File: config.mk
export PLATFORM = asap7
export DESIGN_NAME = move_resolver
export DESIGN_NICKNAME = d
export VERILOG_FILES = /design/src/rtl/pbs_pkg.sv /design/src/rtl/pbs_lfsr8.sv /design/src/rtl/move_resolver.sv
export SDC_FILE = /design/constraint.sdc
export NUM_CORES = 1
export LEC_CHECK = 0
export BUFFER_PORTS_ARGS = -buffer_cell BUFx2_ASAP7_75t_R
export CORE_UTILIZATION = 25
export CORNER = WC
export DETAILED_ROUTE_END_ITERATION = 10
export PLACE_DENSITY = 0.45
export SLEW_MARGIN = 15
export SYNTH_ARGS = -nofsm -noshare
export SYNTH_HDL_FRONTEND = slang
export SYNTH_SLANG_ARGS = --single-unit
File: constraint.sdc
# times in ps, capacitances in fF
create_clock -name clk -period 630 [get_ports clk]
set_clock_uncertainty 5 [all_clocks]
set_input_delay 0 -clock clk [delete_from_list [all_inputs] [get_ports clk]]
set_output_delay 0 -clock clk [all_outputs]
set_load 2 [all_outputs]
File: src/rtl/pbs_pkg.sv
// pbs_pkg: shared move-table defaults, resolver state encoding and LFSR taps.
package pbs_pkg;
    typedef enum logic [1:0] {IDLE, ROLL, RESP} state_t;

    // x^8+x^6+x^5+x^4+1 mapped onto a left-shifting register (bits 7,5,4,3)
    localparam logic [7:0] LFSR_TAPS = 8'hB8;

    localparam int DEF_DMG [4] = '{3, 7, 10, 15};
    localparam int DEF_ACC [4] = '{15, 12, 10, 5};

    function automatic int def_dmg(input int i);
        return i < 4 ? DEF_DMG[i] : 0;
    endfunction

    function automatic int def_acc(input int i);
        return i < 4 ? DEF_ACC[i] : -1;
    endfunction
endpackage

File: src/rtl/pbs_lfsr8.sv
// pbs_lfsr8: free-running 8-bit Fibonacci LFSR, reloads SEED on reset.
module pbs_lfsr8
    import pbs_pkg::*;
#(
    parameter logic [7:0] SEED = 8'hA5
) (
    input  logic       clk,
    input  logic       rst_n,
    output logic [7:0] q
);
    always_ff @(posedge clk or negedge rst_n)
        if (!rst_n) q <= SEED;
        else q <= {q[6:0], ^(q & LFSR_TAPS)};
endmodule

File: src/rtl/move_resolver.sv
// move_resolver: table-driven move resolution with PP budget and LFSR accuracy roll.
// Define MOVE_RESOLVER_CRIT_EN to enable critical hits with saturating double damage.
module move_resolver
    import pbs_pkg::*;
#(
    parameter int         NUM_MOVES = 4,
    parameter int         DMG_W     = 4,
    parameter int         ACC_W     = 4,
    parameter int         PP_INIT   = 8,
    parameter logic [7:0] LFSR_SEED = 8'hA5,
    localparam int        IW        = $clog2(NUM_MOVES),
    localparam int        PW        = $clog2(PP_INIT + 1)
) (
    input  logic             clk,
    input  logic             rst_n,
    input  logic             req_valid,
    output logic             req_ready,
    input  logic [IW-1:0]    req_move,
    output logic             rsp_valid,
    input  logic             rsp_ready,
    output logic             rsp_hit,
    output logic [DMG_W-1:0] rsp_dmg,
    output logic             rsp_no_pp,
    output logic             rsp_crit,
    output logic [PW-1:0]    rsp_pp_left,
    input  logic             pp_refill,
    input  logic             cfg_we,
    input  logic [IW-1:0]    cfg_idx,
    input  logic [DMG_W-1:0] cfg_dmg,
    input  logic [ACC_W-1:0] cfg_acc
);
    state_t state, state_nx;
    logic [7:0] lfsr;
    logic [DMG_W-1:0] dmg_tab [NUM_MOVES];
    logic [ACC_W-1:0] acc_tab [NUM_MOVES];
    logic [PW-1:0] pp [NUM_MOVES];
    logic [IW-1:0] idx, sel;
    logic [DMG_W-1:0] l_dmg, dmg_nx;
    logic [ACC_W-1:0] l_acc;
    logic [PW-1:0] pp_cur;
    logic no_pp, hit, crit;

    pbs_lfsr8 #(.SEED(LFSR_SEED)) u_lfsr (.clk(clk), .rst_n(rst_n), .q(lfsr));

    assign sel       = 32'(req_move) < NUM_MOVES ? req_move : '0;
    assign req_ready = state == IDLE;
    assign rsp_valid = state == RESP;

    always_comb begin
        pp_cur   = pp[idx];
        no_pp    = pp_cur == '0;
        hit      = !no_pp && (&l_acc || lfsr[ACC_W-1:0] < l_acc);
        crit     = 1'b0;
        dmg_nx   = hit ? l_dmg : '0;
`ifdef MOVE_RESOLVER_CRIT_EN
        crit     = hit && lfsr[7:4] == 4'b0000;
        if (crit) dmg_nx = l_dmg[DMG_W-1] ? '1 : {l_dmg[DMG_W-2:0], 1'b0};
`endif
        state_nx = state == IDLE && req_valid ? ROLL :
                   state == ROLL              ? RESP :
                   state == RESP && rsp_ready ? IDLE : state;
    end

    always_ff @(posedge clk or negedge rst_n)
        if (!rst_n) state <= IDLE;
        else state <= state_nx;

    always_ff @(posedge clk or negedge rst_n) begin
        if (!rst_n) begin
            idx         <= '0;
            l_dmg       <= '0;
            l_acc       <= '0;
            rsp_hit     <= 1'b0;
            rsp_dmg     <= '0;
            rsp_no_pp   <= 1'b0;
            rsp_crit    <= 1'b0;
            rsp_pp_left <= '0;
            for (int i = 0; i < NUM_MOVES; i++) begin
                dmg_tab[i] <= DMG_W'(def_dmg(i));
                acc_tab[i] <= ACC_W'(def_acc(i));
                pp[i]      <= PW'(PP_INIT);
            end
        end else begin
            if (req_ready && req_valid) begin
                idx   <= sel;
                l_dmg <= dmg_tab[sel];
                l_acc <= acc_tab[sel];
            end
            if (cfg_we) begin
                dmg_tab[cfg_idx] <= cfg_dmg;
                acc_tab[cfg_idx] <= cfg_acc;
            end
            if (state == ROLL) begin
                rsp_hit     <= hit;
                rsp_dmg     <= dmg_nx;
                rsp_no_pp   <= no_pp;
                rsp_crit    <= crit;
                rsp_pp_left <= pp_refill ? PW'(PP_INIT) : no_pp ? '0 : pp_cur - PW'(1);
                if (!no_pp) pp[idx] <= pp_cur - PW'(1);
            end
            // refill is applied last so it overrides a same-cycle decrement
            if (pp_refill)
                for (int i = 0; i < NUM_MOVES; i++) pp[i] <= PW'(PP_INIT);
        end
    end
endmodule

Word-level counts from Yosys, hierarchy flattened:

Index checks and enable logic that the tools add are counted.

* flip-flop bits (word level): 78
* latch bits: 0
* bits in writable memories: 0
* ROM bits: 0
* input bits: 18
* output and inout port bits: 13
* memories kept: 0

* add/sub/neg operators: 1
* $mul: 0
* divide/modulo/power cells: 0
* $lt $le $gt $ge: 6
* eq/ne operators: 3
* shifts and indexed selects: 0
* mux-type cells: 25
* bitwise operators: 3
* reductions and logical operators: 14

Operators with widths (count)
* bitwise mux 16 bit: 3
* 2-to-1 mux 16 bit: 3
* 2-to-1 mux 4 bit: 11
* binary-select mux 4 bit (select 2 bit): 3
* demux 4 bit (select 2 bit): 2
* >= comparator 3 bit, second input constant: 3
* NOT 2 -> 3 bit: 3
* XOR reduction 8 bit: 1
* less-than comparator 3 x 1 -> 1 bit, second input constant: 2
* 2-to-1 mux 2 bit: 3
* logical AND 1 bit: 5
* logical NOT 4 bit: 1
* less-than comparator 4 bit: 1
* AND reduction 4 bit: 1
* subtractor 4 x 1 -> 4 bit, second input constant: 1
* nonzero test 3 bit: 1
* equality test 2 x 1 -> 1 bit, second input constant: 1
* equality test 2 bit, second input constant: 1
* logical NOT 2 bit: 1
* inequality test 2 bit, second input constant: 1
* AND reduction 2 bit: 1
* nonzero test 2 bit: 1
* logical NOT 1 bit: 1
* logical OR 1 bit: 1

Logic depth before layout (Yosys ltp):

Gate-level depths: netlist of run 1.

* word-level depth: 9
* gate-level depth with buffers: 8

Hierarchy:

From an unflattened synthesis of run 1, not the netlist that was laid out.

* cells, all modules: 392
* area, all modules: 58.626 µm²

Modules (own cells, without submodules)
* move_resolver: times used 1, cells each 372, area each 54.675 µm², sequential area each 26.536 µm²
* pbs_lfsr8: times used 1, cells each 20, area each 3.951 µm², sequential area each 3.033 µm²

Worst setup path before layout of run 1:

OpenSTA, ideal clock, no wires.

* kind: flip-flop to flip-flop
* start point: register idx[0]
* end point: register pp[3] (netlist name)
* setup time: 35.4 ps
* data arrival time: 445.4 ps
* slack: 144.2 ps
* stages on the path, launching flop included: 9
* path buffers: 2
* clock period less this slack: 485.8 ps
* cells stage by stage: DFFASRHQNx1 BUFx6f NAND2x1 OA211x2 OR4x1 OA21x2 BUFx12f NAND2x2 AO221x2

* cells in the longest elaborated chain, start to end: 9
* elaborated cells between the ends (all ways): 17
* classes of those cells: add/sub (1); order compare (2); eq/ne (1); mux (9); bitwise (1); reduce/logical (3)

Ends and longest elaborated chain
* from (decl): RTL line move_resolver.sv:37 `logic [IW-1:0] idx, sel;`
* from (signal assigned): RTL line move_resolver.sv:85 `idx <= sel;`
* NOT 2 -> 3 bit (implied by the code) (*): RTL line move_resolver.sv:50, move_resolver.sv:99
* binary-select mux 4 bit (select 2 bit), or another cell as far along: RTL line move_resolver.sv:50 `pp_cur = pp[idx];`
* 2-to-1 mux 4 bit (implied by the code) or logical AND 1 bit (tied branches): RTL line move_resolver.sv:50, move_resolver.sv:99
* 2-to-1 mux 4 bit (on tied branches): RTL line move_resolver.sv:50, move_resolver.sv:99
* subtractor 4 x 1 -> 4 bit or demux 4 bit (select 2 bit) (tied branches): RTL line move_resolver.sv:99 `if (!no_pp) pp[idx] <= pp_cur - PW'(1);`
* bitwise mux 16 bit: RTL line move_resolver.sv:99
* 2-to-1 mux 16 bit: RTL line move_resolver.sv:99
* 2-to-1 mux 16 bit: RTL line move_resolver.sv:93 `if (state == ROLL) begin`
* 2-to-1 mux 16 bit: RTL line move_resolver.sv:102 `if (pp_refill)`
* to (signal, indexed assignment): RTL line move_resolver.sv:81 `pp[i] <= PW'(PP_INIT);`
* to (signal, indexed assignment): RTL line move_resolver.sv:99
* to (decl): RTL line move_resolver.sv:36 `logic [PW-1:0] pp [NUM_MOVES];`

Every way passes the cells marked *; elsewhere a longest branch is shown, timed or not. The select of a mux whose other input is x is not followed.
A chain may end at the register's enable or synchronous reset.

Final worst setup path of run 1:

* start point: register idx[0]
* end point: register pp[7] (netlist name)

The elaborated chain is that of the path after synthesis.

==> results_dict.tcl, run 1 <==
set metrics [dict create \
    status "complete, no violations" \
    io_pins 31 \
    hold_end "pp[14]" \
    min-delay-start "pp_refill" \
    cts.path.max_buffers 2 \
    cp_max_fo 22 \
    die_width_microns 17.03 \
    grt_overflow 0 \
    dieHeight_microns 17.03 \
    initial_core_util 0.2542 \
    ys_ff_latch 78 \
    globalplace.congestion 0.5364 \
    viasPerCell 5.877 \
    worstMarginPinSlew_ps 225.4 \
    clock-sinks 78 \
    r2r_end "pp[7]" \
    track_usage 0.04890 \
    timing.max_cap.violations 0 \
    clk_latency_ps 94 \
    rsz0062_at_grt "no" \
    final_cell_area_sq_um 68.67 \
    finalHoldViolations 0 \
    syn_area_per_cell_sq_um 0.1470 \
    hold_ws_ps 9.834 \
    drc 0 \
    synth_cell_types 33 \
    seq_area_frac_synth 0.5238 \
    grt_max_degree 49 \
    wl_m2_microns 475 \
    final_common_cell "BUFx2" \
    r2r_cells 7 \
    critPathKind "reg2reg" \
    min_path_cells 4 \
    syn_inst 384 \
    placementRows 55 \
    critPathArrivalTime_ps 596 \
    fin_tns_setup_ps 0 \
    routed-wl-m3_microns 544 \
    die_area_sq_um 289.9 \
    fin_crit_sh 0.8509 \
    hpwl_microns 756.9 \
    drv_slew 0 \
    syn_to_final_growth_pct 21.64 \
    post_drt_wl_per_cell_microns 1.709 \
    dpl_cell_area_sq_um 63.36 \
    n_antenna_cell 0 \
    vias 3779 \
    clk_pin_slew_worst_paths_ps 36 \
    cts_max_level 3 \
    drt-total-wl_microns 1099 \
    tritoncts "done" \
    drive_gt1_frac 0.3114 \
    grt_pass1_wl_microns 1781 \
    synth-main-ff-cell "DFFASRHQNx1" \
    crit_required_ps 690 \
    cp-end-kind "flop" \
    utilization 0.3092 \
    synthArstFlopShare 1.000 \
    port_buffers 29 \
    leakage_nw 587.6 \
    r2r_start "idx[0]" \
    drt_iter0_markers 94 \
    nets 546 \
    fmax_ghz 1.865 \
    hold_path_class "in2reg" \
    first_pass_iters 3 \
    cts-buffers-inserted 9 \
    rrSetupSlack_ps 94 \
    period_minus_slack_ps 536.1 \
    layout_common_cells "BUFx2 (79), DFFASRHQNx1 (78), TIEHIx1 (78), INVx1 (57), AO21x1 (48)" \
    start_kind "flop" \
    clockRootBuffer "BUFx4" \
    slew_headroom 0.2956 \
    detail-route-antenna-nets 0 \
    syn_area_sq_um 56.45 \
    grt_pass1_vias 3534 \
    wl_m4_microns 63 \
    finalSetupViolCount 0 \
    p_per_area_nw_per_um2 5723 \
    core-area_sq_um 222.1 \
    yosysWarnings 1 \
    peakVddDrop_mv 1.851 \
]
[report_power, final]
part           internal, mW  switching, mW
registers             0.133         0.0224
clock network        0.0305         0.0409
logic                0.0783         0.0874
total                 0.242          0.151
[through the flow]
stage	worst slack (ps)	instances	total power, mW
after floorplan	144.2	461	0.2934
after global placement	105.2	578	0.3184
after detailed placement	100.5	578	0.3191
after CTS	95.58	642	0.3988
after global routing	79.28	643	0.4121
final	93.95	643	0.3930
[worst max-delay path by stage]
stage	start	end	slack, ps	cells past startpoint
3_5_place_dp	idx[0]	pp[3]	101	7
3_3_place_gp	idx[0]	pp[11]	105	7
5_1_grt	idx[0]	pp[11]	79	7
2_1_floorplan	idx[0]	pp[3]	144	8
6_report	idx[0]	pp[7]	94	7
4_1_cts	idx[0]	pp[11]	96	7
[repair_timing]
item / CTS / global route
setup buffers: 0 / 0
hold endpoints to repair: 101 / 3
hold buffers: 48 / 1
[cell families after synthesis]
logic type	share of synthesized area
buffers and inverters	0.08110
adders and majority gates	0.004649
DFF	0.5238
and+or+nand+nor	0.1717
AOI/OAI and AO/OA	0.2058
xor gates and xnor gates	0.01136
other	0.001550
[cells in the mapped netlist (2+ instances only)]
cell,number,area share
DFFASRHQNx1,78,0.52
INVx1,57,0.044
AO21x1,48,0.074
NOR2x1,43,0.067
OA211x2,25,0.052
BUFx2,21,0.027
NAND2x1,21,0.033
AND2x2,17,0.026
AND3x1,13,0.020
AOI21x1,9,0.019
AO33x2,5,0.013
OR2x2,5,0.0077
OA21x2,4,0.0072
OAI22x1,4,0.010
AO221x2,3,0.0085
AO32x1,3,0.0062
NAND2x2,3,0.0077
OAI21x1,3,0.0062
OR4x1,3,0.0054
XNOR2x2,3,0.0085
AND4x1,2,0.0036
AO22x1,2,0.0046
MAJx2,2,0.0046
[critical path, stage by stage, from the launching register on]
cell	delay [ps]
DFFASRHQNx1	84
BUFx2	82
NAND2x1	25
OA211x2	60
OR4x1	86
OA21x2	74
NAND2x2	37
AO221x2	50
[cell type report]
cell class                      instances  area (sq um)
Sequential cell                        78         29.57
Clock inverter                          4        0.3645
Inverter                               58         2.552
Multi-Input combinational cell        222         22.22
Timing Repair Buffer                   80         6.036
Fill cell                            1059         153.5
Clock buffer                           12         1.268
Tap cell                              110         3.208
Tie cell                               79         3.455
[registers in the layout, summed over array words and instances (netlist names)]
name,flops
acc_tab,16
dmg_tab,16
idx,2
l_acc,4
l_dmg,4
pp,16
rsp_dmg,4
rsp_hit,1
rsp_no_pp,1
rsp_pp_left,4
state,2
u_lfsr.q,8
[layer usage]
layer	track usage	share of wire	vias to the layer above
M7	0	0	-
M6	0	0	0
M5	0.008797	0.014	0
M4	0.01931	0.057	18
M3	0.09799	0.49	131
M2	0.1130	0.43	2155
M1	-	-	1475
(Power assumes the default switching activity.)
==> inputs of run 2 (changes only) <==
CORE_UTILIZATION = 55   (was 25)
PLACE_DENSITY = 0.79   (was 0.45)
==> run 2 against run 1 <==
First-iteration DRC count is 17% higher. Core utilization up 37 points. Via count up 5.0%. Clock power decreased by 11%. Critical path depth unchanged. Register-to-register slack lost 7 ps. Highest routed layer unchanged. Non-clock buffer count increased by 17. Critical path type unchanged. Total power down 1.3%. Wire length shrank 9.1%. Sequential power about the same. Setup slack worse by 7.0 ps. Largest power group unchanged. Fmax decreased by 1.3%.
==> results_dict.tcl, run 2 (synthesized netlist as in run 1, its figures left out) <==
set metrics [dict create \
    die_area_sq_um 147.2 \
    dpl_cell_area_sq_um 62.31 \
    port_buffers 29 \
    final_cell_area_sq_um 68.58 \
    hold_path_class "in2reg" \
    grt_pass1_wl_microns 1650 \
    final_common_cell "BUFx2" \
    layout_common_cells "BUFx2 (105), DFFASRHQNx1 (78), TIEHIx1 (78), INVx1 (57), AO21x1 (48)" \
    drt_iter0_markers 110 \
    grt_max_degree 42 \
    fin_crit_sh 0.8620 \
    initial_core_util 0.5596 \
    leakage_nw 598.9 \
    clk_latency_ps 97 \
    timing.max_cap.violations 0 \
    n_antenna_cell 0 \
    placementRows 37 \
    p_per_area_nw_per_um2 5655 \
    postCtsSetupBuffers 0 \
    path_cells "BUFx2, NAND2x1, OA211x2, OR4x1, OA21x2, NAND2x2, AO221x2" \
    globalplace.congestion 0.5554 \
    status "complete, no violations" \
    drive_gt1_frac 0.3303 \
    cp_num_buf_inv 1 \
    die_width_microns 12.13 \
    first_pass_iters 4 \
    hold_buffers 55 \
    cp_max_fo 22 \
    detail-route-antenna-nets 0 \
    cts_max_level 3 \
    slew_headroom 0.3023 \
    dp.cells 542 \
    clockRootBuffer "BUFx2" \
    hpwl_microns 656 \
    drv_slew 0 \
    post_drt_wl_per_cell_microns 1.606 \
    reg_top3 "acc_tab (16), dmg_tab (16), pp (16)" \
    num-fill-cells 506 \
    critPathTopFamily "compound AO/OA/AOI/OAI gates" \
    syn_to_final_growth_pct 21.49 \
    grt_pass1_vias 3643 \
    critPathArrivalTime_ps 608 \
    nets 563 \
    viasPerCell 6.379 \
    cp-end-kind "flop" \
    critPathKind "reg2reg" \
    clock-sinks 78 \
    critPathMaxStageDelay_ps 89 \
    core-area_sq_um 100.9 \
    rsz0062_at_grt "no" \
    finalHoldViolations 0 \
    start_kind "flop" \
    grt_overflow 0 \
    drt-total-wl_microns 999 \
    dieHeight_microns 12.13 \
    stdcell_count 622 \
    cts.path.max_buffers 2 \
    fmax_ghz 1.842 \
    io_pins 31 \
    drc 0 \
    fin_tns_setup_ps 0 \
    finalSetupViolCount 0 \
    track_usage 0.08503 \
    vias 3968 \
    tritoncts "done" \
    period_minus_slack_ps 543.0 \
    clk_pin_slew_worst_paths_ps 53 \
    peakVddDrop_mv 2.238 \
    crit_required_ps 695 \
    cts-buffers-inserted 9 \
    crit_slowest_cell "DFFASRHQNx1" \
    worstMarginPinSlew_ps 223.3 \
]
[run 2: cell count changes in the layout (fill, tap and decap cells not counted), sizes merged]
| cell | before | now |
|---|---|---|
| INV | 62 | 58 |
| BUF | 92 | 111 |
[run 2: power breakdown]
group          leakage [nW]  internal [mW]  switching, mW
clock network          22.2         0.0282         0.0355
registers               178          0.133         0.0227
logic                   399         0.0797         0.0887
total                   599          0.240          0.147
[run 2: worst paths after layout]
| path | from | to | slack, ps | cells past startpoint |
|---|---|---|---|---|
| worst max-delay path | idx[0] | pp[7] | 87 | 7 |
| worst min-delay path | cfg_acc[0] | acc_tab[4] | 9 | 5 |
| worst max register to register | idx[0] | pp[7] | 87 | 7 |
| worst min register to register | u_lfsr.q[1] | u_lfsr.q[2] | 61 | 1 |
| max in group asynchronous | rst_n | dmg_tab[12] | 503 | 6 |
| min in group asynchronous | rst_n | rsp_pp_left[0] | 28 | 6 |
[run 2: worst min-delay path: stages]
cell and delay (ps):
BUFx2 23, BUFx2 26, BUFx2 27, BUFx2 32
AO21x1 33
[run 2: per-layer routing]
| metal | GRT usage | vias up | routed length, microns |
|---|---|---|---|
| M7 | 0 | - | 0 |
| M6 | 0 | 0 | 0 |
| M5 | 0.02196 | 0 | 23 |
| M4 | 0.02714 | 23 | 99 |
| M3 | 0.1756 | 234 | 519 |
| M2 | 0.1932 | 2204 | 357 |
| M1 | - | 1507 | - |
[run 2: metrics by stage]
stage | utilization | hold WS, ps | setup slack (ps) | power [mW]
4_1_cts | 0.6719 | 0.07505 | 92.01 | 0.3864
3_3_place_gp | 0.6177 | 11.31 | 109.6 | 0.3137
3_5_place_dp | 0.6177 | 11.78 | 101.6 | 0.3159
6_report | 0.6799 | 9.012 | 86.97 | 0.3878
2_1_floorplan | - | -47.84 | 144.2 | 0.2934
5_1_grt | 0.6799 | 0.04920 | 75.61 | 0.4030
[run 2: cell type report]
type                       count  area (sq um)  share of cell area
clock buffer                  14         1.385             0.02020
inverter                      58         2.552             0.03720
multi-input combinational    222         22.22              0.3240
sequential                    78         29.57              0.4311
tap                           74         2.158             0.03146
tie                           79         3.455             0.05038
timing repair buffer          97         7.246              0.1057
==> inputs of run 3 (changes only) <==
==> constraint.sdc (replaced) <==
# times in ps, capacitances in fF
create_clock -name clk -period 630 [get_ports clk]
set_clock_uncertainty 5 [all_clocks]
set_input_delay 126 -clock clk [delete_from_list [all_inputs] [get_ports clk]]
set_output_delay 126 -clock clk [all_outputs]
set_load 2 [all_outputs]
==> run 3 against run 2 <==
Total power decreased by 2.9%. Non-clock buffer count decreased by 66. Critical path type unchanged. First-iteration DRC count up 10%. Setup slack better by 5.1 ps. Fmax up 0.95%. Largest cell class unchanged.
==> results_dict.tcl, run 3 (synthesized netlist as in run 1, its figures left out) <==
set metrics [dict create \
    globalplace.congestion 0.5446 \
    stdcell_count 556 \
    period_minus_slack_ps 537.9 \
    cp-end-kind "flop" \
    n_antenna_cell 0 \
    dpl_cell_area_sq_um 62.29 \
    syn_to_final_growth_pct 12.78 \
    core-area_sq_um 100.9 \
    fin_tns_setup_ps 0 \
    reg_top3 "acc_tab (16), dmg_tab (16), pp (16)" \
    finalHoldViolations 0 \
    die_area_sq_um 147.2 \
    critPathKind "reg2reg" \
    start_kind "flop" \
    slew_headroom 0.2953 \
    timing.max_cap.violations 0 \
    grt_pass1_vias 3405 \
    grt_pass1_wl_microns 1560 \
    critPathMaxStageDelay_ps 89 \
    fmax_ghz 1.859 \
    multi_input_area_sq_um 22.22 \
    dieHeight_microns 12.13 \
    placementRows 37 \
    hold_path_class "in2reg" \
    initial_core_util 0.5596 \
    status "complete, no violations" \
    nets 497 \
    tritoncts "done" \
    drc 0 \
    drv_slew 0 \
    clock-sinks 78 \
    drt-total-wl_microns 922 \
    detail-route-antenna-nets 0 \
    post_drt_wl_per_cell_microns 1.658 \
    fin_crit_sh 0.8538 \
    cts.path.max_buffers 2 \
    cp_num_buf_inv 1 \
    crit_slowest_cell "DFFASRHQNx1" \
    hpwl_microns 672.5 \
    worstMarginPinSlew_ps 225.5 \
    p_per_area_nw_per_um2 5912 \
    cts_resized 0 \
    seqCellArea_sq_um 29.57 \
    clk_pin_slew_worst_paths_ps 54 \
    grt_max_degree 51 \
    num-fill-cells 574 \
    drive_gt1_frac 0.2386 \
    io_pins 31 \
    drt_iter0_markers 121 \
    wl_m4_microns 82 \
    cp_max_fo 22 \
    first_pass_iters 4 \
    final_cell_area_sq_um 63.67 \
    crit_required_ps 695 \
    vias 3634 \
    viasPerCell 6.536 \
    finalSetupViolCount 0 \
    port_buffers 29 \
    leakage_nw 532.2 \
    maxUsedRoutingLayer "M5" \
    critPathArrivalTime_ps 603 \
    dp.cells 542 \
    path_cells "BUFx2, NAND2x1, OA211x2, OR4x1, OA21x2, NAND2x2, AO221x2" \
    die_width_microns 12.13 \
    wl_m2_microns 336 \
    grt_overflow 0 \
    postCtsSetupBuffers 0 \
    track_usage 0.08058 \
    clockRootBuffer "BUFx2" \
    critPathTopFamily "compound AO/OA/AOI/OAI gates" \
    peakVddDrop_mv 2.510 \
    routed-wl-m3_microns 478 \
    rsz0062_at_grt "no" \
    layout_common_cells "DFFASRHQNx1 (78), TIEHIx1 (78), INVx1 (57), AO21x1 (48), NOR2x1 (43)" \
    hold_buffers 0 \
    cts-buffers-inserted 9 \
    cts_max_level 3 \
    clk_latency_ps 97 \
]
## run 3: metal layers
metal,global-route usage,vias to the layer above
M1,-,1375
M2,0.1804,2044
M3,0.1663,188
M4,0.02177,27
M5,0.02779,0
M6,0,0
M7,0,-
## run 3: power breakdown
part | switching (mW) | internal, mW
combinational | 0.0852 | 0.0723
clock | 0.0349 | 0.0281
sequential | 0.0228 | 0.133
## run 3: per-stage QoR
step | power (mW) | util | setup WS (ps) | hold slack, ps
6_report | 0.3764 | 0.6312 | 92.10 | 25.12
5_1_grt | 0.3925 | 0.6312 | 75.31 | 13.08
4_1_cts | 0.3780 | 0.6312 | 95.63 | 19.85
3_5_place_dp | 0.3163 | 0.6174 | 102.7 | 65.49
3_3_place_gp | 0.3134 | 0.6174 | 110.8 | 63.40
2_1_floorplan | 0.2934 | - | 144.2 | 62.23
## run 3: final cells by class
cell class | count | area share
flip-flops and latches | 78 | 0.4644
well taps | 74 | 0.03389
repair buffers | 31 | 0.03664
inverters | 58 | 0.04007
tie cells | 79 | 0.05427
multi-input cells | 222 | 0.3490
clock buffers | 14 | 0.02175
## run 3: path summary, 6_finish.rpt
kind                              from           to  slack, ps  cells after the start
max in group asynchronous        rst_n   dmg_tab[1]        360                      2
max                             idx[0]        pp[7]         92                      7
min reg2reg                u_lfsr.q[2]  u_lfsr.q[3]         63                      1
max reg2reg                     idx[0]        pp[7]         92                      7
min in group asynchronous        rst_n  u_lfsr.q[6]         57                      1
min                          rsp_ready     state[1]         25                      2
## run 3: worst register-to-register path, stage delays in order, from the launching register on
cell and delay, ps:
DFFASRHQNx1 89, BUFx2 83, NAND2x1 27, OA211x2 60, OR4x1 86, OA21x2 75, NAND2x2 38, AO221x2 50
